$ cat src/rtl/pipeline_hazard_ctrl.sv
// pipeline_hazard_ctrl: drives the FD/DE/EM/MW latch enables and flushes, the PC enable and halt.
// It also owns the dcache-wait/halt-drain FSM, the saturating stall counter and the dcache-timeout flag.
module pipeline_hazard_ctrl #(
    parameter int DRAIN_CYCLES = 2,
    parameter int DWAIT_MAX    = 255,
    parameter int CNT_W        = 32
) (
    input  logic             CLK,
    input  logic             nRST,
    input  logic             ihit,
    input  logic             dhit,
    input  logic [4:0]       fd_rs,
    input  logic [4:0]       fd_rt,
    input  logic             fd_uses_rs,
    input  logic             fd_uses_rt,
    input  logic [4:0]       de_rt,
    input  logic             de_load,
    input  logic             em_memreq,
    input  logic             em_br_taken,
    input  logic             em_halt,
    output logic             pc_en,
    output logic             fd_en,
    output logic             de_en,
    output logic             em_en,
    output logic             mw_en,
    output logic             fd_flush,
    output logic             de_flush,
    output logic             em_flush,
    output logic             halt,
    output logic [CNT_W-1:0] stall_cnt,
    output logic             dwait_err
);
    localparam logic [1:0] RUN = 2'd0, DWAIT = 2'd1, DRAIN = 2'd2, HALTED = 2'd3;
    localparam int DW = DRAIN_CYCLES > 1 ? $clog2(DRAIN_CYCLES) : 1;
    localparam int WW = $clog2(DWAIT_MAX + 1);

    logic [1:0]    state, state_nxt;
    logic [DW-1:0] drain_cnt;
    logic [WW-1:0] wait_cnt, wait_nxt;
    logic          dstall, load_use;

    assign dstall   = em_memreq && !dhit;
    assign load_use = de_load && de_rt != 5'd0 &&
                      ((fd_uses_rs && fd_rs == de_rt) || (fd_uses_rt && fd_rt == de_rt));
    assign wait_nxt = state != DWAIT ? '0 :
                      wait_cnt == WW'(DWAIT_MAX) ? wait_cnt : wait_cnt + 1'b1;

    always_comb begin
        {pc_en, fd_en, de_en, em_en, mw_en, fd_flush, de_flush, em_flush} = 8'b0;
        state_nxt = state;
        if (state == HALTED || dstall) begin
            state_nxt = state == RUN ? DWAIT : state;
        end else if (state == DRAIN) begin
            {fd_en, de_en, em_en, mw_en, fd_flush, de_flush, em_flush} = 7'b1111_111;
            state_nxt = drain_cnt == DW'(DRAIN_CYCLES - 1) ? HALTED : DRAIN;
        end else begin
            // Priority: halt > taken branch > load-use > icache miss.
            state_nxt = em_halt ? DRAIN : RUN;
            {fd_en, de_en, em_en, mw_en} = 4'hf;
            if (em_halt) begin
                {fd_flush, de_flush, em_flush} = 3'b111;
            end else if (em_br_taken) begin
                pc_en = 1'b1;
                {fd_flush, de_flush, em_flush} = 3'b111;
            end else if (load_use) begin
                fd_en    = 1'b0;
                de_flush = 1'b1;
            end else if (!ihit) begin
                fd_flush = 1'b1;
            end else begin
                pc_en = 1'b1;
            end
        end
    end

    always_ff @(posedge CLK or negedge nRST) begin
        if (!nRST) begin
            state     <= RUN;
            drain_cnt <= '0;
            wait_cnt  <= '0;
            halt      <= 1'b0;
            stall_cnt <= '0;
            dwait_err <= 1'b0;
        end else begin
            state     <= state_nxt;
            drain_cnt <= state != DRAIN ? '0 : dstall ? drain_cnt : drain_cnt + 1'b1;
            wait_cnt  <= wait_nxt;
            dwait_err <= dwait_err || wait_nxt == WW'(DWAIT_MAX);
            halt      <= halt || state_nxt == HALTED;
            stall_cnt <= (!pc_en && state != HALTED && !(&stall_cnt)) ? stall_cnt + 1'b1 : stall_cnt;
        end
    end
endmodule

$ cat config.mk
export PLATFORM = asap7
export DESIGN_NAME = pipeline_hazard_ctrl
export DESIGN_NICKNAME = d
export VERILOG_FILES = /design/src/rtl/pipeline_hazard_ctrl.sv
export SDC_FILE = /design/constraint.sdc
export NUM_CORES = 1
export LEC_CHECK = 0
export BUFFER_PORTS_ARGS = -buffer_cell BUFx2_ASAP7_75t_R
export CAP_MARGIN = 0
export CORE_ASPECT_RATIO = 2
export CORE_MARGIN = 1
export CORE_UTILIZATION = 40
export CORNER = TC
export CTS_CLUSTER_SIZE = 24
export DETAILED_ROUTE_END_ITERATION = 10
export PLACE_DENSITY = 0.66
export SLEW_MARGIN = 20
export SYNTH_ARGS = -nofsm -noshare
export SYNTH_HDL_FRONTEND = slang
export SYNTH_SLANG_ARGS = --single-unit
$ cat constraint.sdc
# times in ps, capacitances in fF
create_clock -name CLK -period 360 [get_ports CLK]
set_input_delay 36 -clock CLK [delete_from_list [all_inputs] [get_ports CLK]]
set_output_delay 36 -clock CLK [all_outputs]
set_load 0.5 [all_outputs]
* Word-level counts from Yosys, hierarchy flattened *
Cells that the tools add are included.

operators by class
  eq/ne operators = 11
  mux-type cells = 36
  $add $sub $neg = 3
  reductions and logical operators = 17

operator list
  cell                                                                      number
  32-bit by 1-bit adder with 32-bit output (second input constant)          1
  32-bit AND reduction                                                      1
  1-bit two-way mux                                                         30
  8-bit == test (second input constant)                                     2
  8-bit two-way mux                                                         2
  5-bit == test                                                             2
  8-bit by 1-bit adder with 8-bit output (second input constant)            1
  2-bit two-way mux                                                         4
  1-bit logical AND                                                         7
  2-bit == test (second input constant)                                     3
  5-bit nonzero test                                                        1
  1-bit logical OR                                                          4
  2-bit by 1-bit inequality test with 1-bit output (second input constant)  2
  2-bit inequality test (second input constant)                             2
  1-bit zero test                                                           3
  2-bit zero test                                                           1
  1-bit adder (second input constant)                                       1

word-level totals
  input port bits = 25
  logic and storage cells = 73
  output and inout bits = 42
  register bits = 45

* Longest topological paths before layout *
Gate-level depths: netlist of the first run.

  depth after elaboration = 12
  mapped depth = 8
  mapped depth without buffers = 6

* Worst setup path before layout of the first run *
Ideal clock, no wire load.

  path kind = register to register
  from = register stall_cnt[0]
  to = register stall_cnt[31]
  period minus slack after synthesis = 371.2 ps
  data arrival time = 344.0 ps
  cell stages (with the launch flop) = 8
  required time = 332.8 ps
  setup time = 27.2 ps
  buffers on the path = 1
  setup slack = -11.2 ps
  cells stage by stage = DFFASRHQNx1 > OR5x1 > OR4x1 > BUFx6f > OR3x1 > OR4x1 > OR5x1 > OAI21x1

between the ends
  longest elaborated chain between the ends = 3
  elaborated cells between the ends (all ways) = 4
  those cells by class = add/sub: 1; reduce/logical: 3

ends and longest elaborated chain
  element                                                                           RTL line  source
  from (decl)                                                                       30        output logic [CNT_W-1:0] stall_cnt,
  from (signal assigned)                                                            90        stall_cnt <= (!pc_en && state != HALTED && !(&stall_cnt)) ? stall_cnt + 1'b1 : stall_cnt;
  branches (longest 3 deep; another with 32-bit by 1-bit adder with 32-bit output)  --

Several ways; the timed one is not identified.
A chain may end at the register's enable or synchronous reset.

* Final worst setup path of the first run *
  from = register stall_cnt[17]
  to = register stall_cnt[3]

between the ends
  longest elaborated chain between the ends = 3

ends and longest elaborated chain
  element               RTL line
  32-bit AND reduction  90
  1-bit zero test       90
  1-bit logical AND     90

Every way passes these cells.

==> results.txt, run 1 <==
Post-synthesis sequential area ratio -> 44.5%
CTS tree -> done
Nets -> 414
Leakage -> 40.0 nW
Detailed-router iteration count before antenna repair -> 3
Mapped Cells -> 263
MaxCap Viol Count -> 0
Final setup fails -> 0
Netlist cell types -> 26
Root Driver -> BUFx4
DP HPWL -> 632 um
CP endpoint kind -> flop
Maximum vdd ir drop -> 1640 uV
#FFs+latches synth -> 45
RSZ-0062 raised after global routing -> false
Die Footprint -> 141 um^2
Synth top area cells -> DFFASRHQNx1 (44%), XNOR2x2 (14%), OR4x1 (5.6%), OR3x1 (5.5%), INVx1 (4.8%)
CP max FO -> 15
Final-report hold violation count -> 0
Yosys warning count -> 1
Pin count of the biggest net entering global routing -> 46
Reg clk slew, reported paths -> 26 ps
Clk Latency, worst-skew pair -> 58 ps
1st-iter DRT viols -> 44
Wl on M2 -> 240 um
Slew Limit Headroom -> 37.1%
Post-layout util -> 53.6%
Clk sink count -> 45
Crit-path most repeated cell -> OR5x1
Post-CTS Setup Bufs -> 0
Worst path max stage delay -> 68 ps
Max-slew violation count -> 0
Drt via density -> 5.60
Fin Clk Skew -> 4.58 ps
CTS Hold Buffers Added -> 0
Max Fclk -> 2.90 GHz
Vias in the first global route -> 2877
Drt drc -> 0
Area Overhead vs Synth -> 29.4%
Slowest-stage cell, CP -> DFFASRHQNx1
Initial Utilization -> 41.4%
CP cell instances -> OR5x1 > OR5x1 > NOR3x1 > BUFx3 > OR5x1 > XNOR2x2
Vias -> 2739
CP startpoint kind -> flop
Cts bufs inserted -> 5
ANT nets after route -> 0
CP arrival -> 387 ps
Rows -> 50
Ports -> 67
Post-DP Area -> 48.8 um^2
Layout cell share with drive strength beyond 1 -> 41.6%
Required time of the worst setup path -> 402 ps
Detail Route M3 WL -> 433 um
Clock buffer depth -> 2
GRT overflow -> 0
Routed WL per cell -> 1.57 um
Crit path kind -> flop to flop
Worst-Margin Slew -> 201 ps
Min cycle time layout -> 345 ps
Post-Syn Area per Cell -> 0.146 um^2
Share of the synthesized area in the top cell type -> 44.5%
Global-route wire length before repair -> 1.28 mm
Routability cong. -> 0.531
Design area -> 49.6 um^2
M4 wire len -> 42 um
Number of port buffers -> 66
Largest area contributor in the synthesized netlist -> DFFASRHQNx1
Hold Crit Class -> primary input to asynchronous set/reset pin
Mapped Area -> 38.3 um^2
Power density cells -> 6750 nW/um^2
GRT Total Usage -> 7.12%
Core area -> 92.6 um^2
Post-CTS Resized -> 0
Period utilization -> 95.7%
Die H -> 15.8 um
WL final -> 770 um
Depth of the CTS H-tree -> 2
Status -> completed
Antenna cells -> 0
Die Span X -> 8.92 um
==> placed cells by master, fill, tap and decap left out <==
master and instances:
BUFx2 67, DFFASRHQNx1 45, TIEHIx1 45, INVx1 42
XNOR2x2 34, OR3x1 24, OR4x1 21, BUFx3 17
AND2x2 13, OR2x2 9, AO21x1 8, OA21x2 8
OR5x1 8, NOR2x1 7, NAND2x1 6, AOI21x1 5
OAI21x1 5, BUFx4 5, XOR2x2 4, AND4x1 4
OA211x2 2, AND3x1 2, AOI22x1 2, OA22x2 1
AO32x1 1, AO22x1 1, NOR3x1 1, BUFx10 1
INVx3 1
==> cell families (layout without fill, tap and decap cells) <==
logic type      after synthesis  in the layout  share of synthesized area (%)
compound gates               33             33                           9.39
xor+xnor                     38             38                           15.9
buf+inv                      51            133                           6.69
flops                        45             45                           44.5
other cells                   1             45                          0.114
simple gates                 95             95                           23.4
==> metal layers <==
metal	GRT usage [%]	part of all wire [%]
M7	0	0
M6	0	0
M5	3.36	7.0
M4	1.90	5.5
M3	16.3	56
M2	12.8	31
==> cell usage after synthesis <==
cell type,count
NAND2x1,6
AND4x1,4
NOR2x1,7
XOR2x2,4
XNOR2x2,34
AND2x2,13
AO21x1,8
TIEHIx1,1
OA22x2,1
DFFASRHQNx1,45
AO32x1,1
AOI21x1,5
AO22x1,1
OR5x1,8
INVx1,42
OA211x2,2
OAI21x1,5
OR2x2,9
OR4x1,21
BUFx2,8
OA21x2,8
BUFx6f,1
OR3x1,24
AOI22x1,2
NOR3x1,1
AND3x1,2
==> state kept, by name, indices dropped and copies added (netlist names) <==
register,flops
wait_cnt,8
stall_cnt,32
drain_cnt,1
state,2
dwait_err,1
halt,1
==> final timing paths <==
kind | start | endpoint | slack, ps | depth (start not counted)
setup / recovery | stall_cnt[17]$_DFFE_PN0P_ | stall_cnt[3]$_DFFE_PN0P_ | 15 | 6
hold / removal | nRST | stall_cnt[8]$_DFFE_PN0P_ | 11 | 1
setup reg to reg | stall_cnt[17]$_DFFE_PN0P_ | stall_cnt[3]$_DFFE_PN0P_ | 15 | 6
hold reg to reg | dwait_err$_DFF_PN0_ | dwait_err$_DFF_PN0_ | 56 | 1
max in group asynchronous | nRST | stall_cnt[14]$_DFFE_PN0P_ | 304 | 1
min in group CLK | em_memreq | state[1]$_DFF_PN0_ | 12 | 3
==> metrics by stage <==
step	cells	setup WS, ps	hold slack, ps	setup TNS (ps)	power, mW
after floorplan	307	-1.57	14.8	-1.57	0.213
after global placement	481	22.8	55.7	0	0.254
after detailed placement	481	16.9	56.7	0	0.255
after CTS	488	14.3	0.0861	0	0.337
after global routing	489	3.98	11.6	0	0.349
final	489	15.3	10.9	0	0.335
==> worst max-delay path: cells and delay by family, from the launching register on <==
kind                   cells  cell delay (ps)
buffers and inverters      1               43
flip-flops                 1               68
AND/OR/NAND/NOR            4              194
XOR/XNOR                   1               24
==> area by class of cell <==
class                   instances  area (um^2)
fillers                       529         43.0
multi-input cells             166         18.7
flip-flops and latches         45         17.1
repair buffers                 84         6.37
well taps                     100         2.92
tie cells                      45         1.97
inverters                      42         1.84
clock buffers                   6        0.714
clock inverters                 1       0.0729
==> report_power, final <==
group	total, mW	switching (mW)	leakage (nW)	internal, mW
clock	0.0845	0.0465	0.981	0.0380
combinational	0.120	0.0576	31.7	0.0628
sequential	0.130	0.0101	7.35	0.120
total	0.335	0.114	40.0	0.221
(Power assumes the default switching activity.)
==> run 2: changes to the inputs <==
- SETUP_SLACK_MARGIN: unset -> 50.0
==> run 2 against run 1 <==
Final cell count grew 3.7%; register-to-register slack gained 25 ps; count of clock-buffer cells in the layout is the same; hold slack lost 7.3 ps; utilization grew 2.2 points; first-iteration DRC count grew 14%; highest routed layer unchanged.
==> results.txt, run 2 (same netlist as run 1, synthesis figures left out) <==
Pin count of the biggest net entering global routing -> 46 (unchanged)
Fill cells -> 533 (+0.76%)
MaxCap Viol Count -> 0 (unchanged)
Hold Crit Class -> primary input to flop
Multi-input gate area -> 18.9 um^2 (+1.0%)
Die Span X -> 8.92 um (unchanged)
Largest register FFs -> 32 (unchanged)
CP startpoint kind -> flop
GRT Total Usage -> 7.06% (-0.064 points)
Final setup fails -> 0 (unchanged)
CTS tree -> done
Vias in the first global route -> 2922 (+1.6%)
Die H -> 15.8 um (unchanged)
Logic pwr share -> 37.9% (+2.0 points)
Clk pwr share -> 24.3% (-0.9 points)
Hold Startpoint -> em_halt
Worst setup margin -> 40.3 ps (+25.0 ps)
Post-Route Setup TNS -> 0 ps (unchanged)
FF-to-FF End -> stall_cnt[26]$_DFFE_PN0P_
Ports -> 67 (unchanged)
Pint -> 0.225 mW (+2.0%)
Max Used Layer -> M5
Antenna cells -> 0 (unchanged)
Reg2reg path depth -> 6 (unchanged)
Switching part of the total -> 33.5% (-0.56 points)
Crit path kind -> flop to flop
Commonest non-fill, non-tap cells in the layout -> BUFx2 (67), DFFASRHQNx1 (45), TIEHIx1 (45)
Worst r2r src -> stall_cnt[4]$_DFFE_PN0P_
Hold EP -> state[1]$_DFF_PN0_
Final-report hold violation count -> 0 (unchanged)
CP endpoint kind -> flop
Max Fclk -> 3.13 GHz (+7.8%)
Switching power of the nets -> 0.114 mW (-0.55%)
M4 wire len -> 47 um (+12%)
Rows -> 50 (unchanged)
Period utilization -> 88.8% (-6.9 points)
CP arrival -> 375 ps (-12 ps)
Wl on M2 -> 238 um (-0.83%)
Nets -> 433 (+4.6%)
CP max FO -> 4 (-11)
GRT overflow -> 0 (unchanged)
Fin Clk Skew -> 3.95 ps (-0.628 ps)
Register area -> 17.1 um^2 (unchanged)
Clk sink count -> 45 (unchanged)
ANT nets after route -> 0 (unchanged)
Share of total power in sequential cells -> 37.8% (-1.0 points)
Most flop-heavy register -> stall_cnt
Cts bufs inserted -> 5 (unchanged)
Most common cell after layout, fill and taps aside -> BUFx2
Slew Limit Headroom -> 39.4% (+2.3 points)
Min cycle time layout -> 320 ps (-25.0 ps)
Number of port buffers -> 66 (unchanged)
Dpl cells -> 478 (-0.62%)
Clock buffer depth -> 2 (unchanged)
Buf/Inv on CP -> 0 (-1)
Routability cong. -> 0.536 (+0.98%)
1st-iter DRT viols -> 50 (+14%)
Pre-CTS setup slack -> 27.8 ps (+10.9 ps)
CP cell instances -> OR5x1 > OR4x1 > OR3x1 > OR4x1 > OR3x1 > OA211x2
Routed WL per cell -> 1.52 um (-3.4%)
Final std cells w/o fill -> 507 (+3.7%)
WL final -> 771 um (+0.13%)
Global-route wire length before repair -> 1.28 mm (-0.16%)
Power density cells -> 6560 nW/um^2 (-2.9%)
Vias -> 2783 (+1.6%)
Slowest-stage cell, CP -> DFFASRHQNx1
Hold path depth -> 2
Layout cell share with drive strength beyond 1 -> 44.5% (+2.8 points)
RSZ-0062 raised after global routing -> true
Worst-Margin Slew -> 194 ps (-7.52 ps)
Core area -> 92.6 um^2 (unchanged)
CTS Hold Buffers Added -> 0 (unchanged)
Status -> completed
Area Overhead vs Synth -> 34.7%
Critical path's top delay family -> simple AND/OR/NAND/NOR gates
Depth of the CTS H-tree -> 2 (unchanged)
Setup slack, reg-to-reg -> 40 ps (+25 ps)
Drt drc -> 0 (unchanged)
Detailed-router iteration count before antenna repair -> 3 (unchanged)
Die Footprint -> 141 um^2 (unchanged)
Clk Latency, worst-skew pair -> 57 ps (about the same)
Required time of the worst setup path -> 415 ps (+13 ps)
Reg clk slew, reported paths -> 26 ps (about the same)
Worst path max stage delay -> 65 ps (-2 ps)
Drt via density -> 5.49 (-2.0%)
Maximum vdd ir drop -> 1850 uV (+13%)
Max-slew violation count -> 0 (unchanged)
Initial Utilization -> 41.4% (unchanged)
Largest registers -> stall_cnt (32), wait_cnt (8), state (2)
Leakage -> 44.8 nW (+12%)
Root Driver -> BUFx4
DP HPWL -> 595 um (-5.9%)
Detail Route M3 WL -> 427 um (-1.4%)
run 2: per-layer routing:
layer	GRT usage (%)	up-vias
M1	-	1120
M2	12.3	1482
M3	16.4	131
M4	1.96	50
M5	3.30	0
M6	0	0
M7	0	-
run 2: timing repair:
item                                    CTS  global route
gates resized for setup                   3             1
pin swaps                                17             9
endpoints found under the setup margin   31            25
setup buffers                            13             9
gates cloned                              1             0
run 2: how the worst max path moves through the flow:
stage / start / end / depth (start not counted)
after global routing: stall_cnt[15]$_DFFE_PN0P_ / stall_cnt[17]$_DFFE_PN0P_ / 7
after global placement: stall_cnt[17]$_DFFE_PN0P_ / stall_cnt[17]$_DFFE_PN0P_ / 7
after detailed placement: stall_cnt[14]$_DFFE_PN0P_ / stall_cnt[17]$_DFFE_PN0P_ / 7
final: stall_cnt[4]$_DFFE_PN0P_ / stall_cnt[26]$_DFFE_PN0P_ / 6
after floorplan: stall_cnt[0]$_DFFE_PN0P_ / stall_cnt[31]$_DFFE_PN0P_ / 7
after CTS: stall_cnt[4]$_DFFE_PN0P_ / stall_cnt[26]$_DFFE_PN0P_ / 6
run 2: layout make-up:
class / count / area share, %
clock buffers: 6 / 1.38
inverters: 42 / 3.56
multi-input cells: 166 / 36.5
flip-flops and latches: 45 / 33.0
well taps: 100 / 5.64
tie cells: 45 / 3.81
repair buffers: 103 / 16.1
run 2: per-stage QoR:
stage	instance area (um^2)	total power [mW]	hold slack [ps]	utilization (%)
5_1_grt	51.7	0.351	1.15	55.8
4_1_cts	50.8	0.338	2.01	54.9
3_3_place_gp	48.6	0.252	55.7	52.5
3_5_place_dp	48.6	0.253	56.1	52.5
2_1_floorplan	40.4	0.213	14.8	-
6_report	51.7	0.339	3.66	55.8
run 2: power groups by stage:
stage	Clock, mW	Combinational [mW]	Sequential [mW]
CTS	0.0831	0.127	0.128
finish	0.0822	0.128	0.128
detailed placement	0	0.120	0.133
global placement	0	0.119	0.133
global route	0.0867	0.136	0.129
floorplan	0	0.0785	0.135
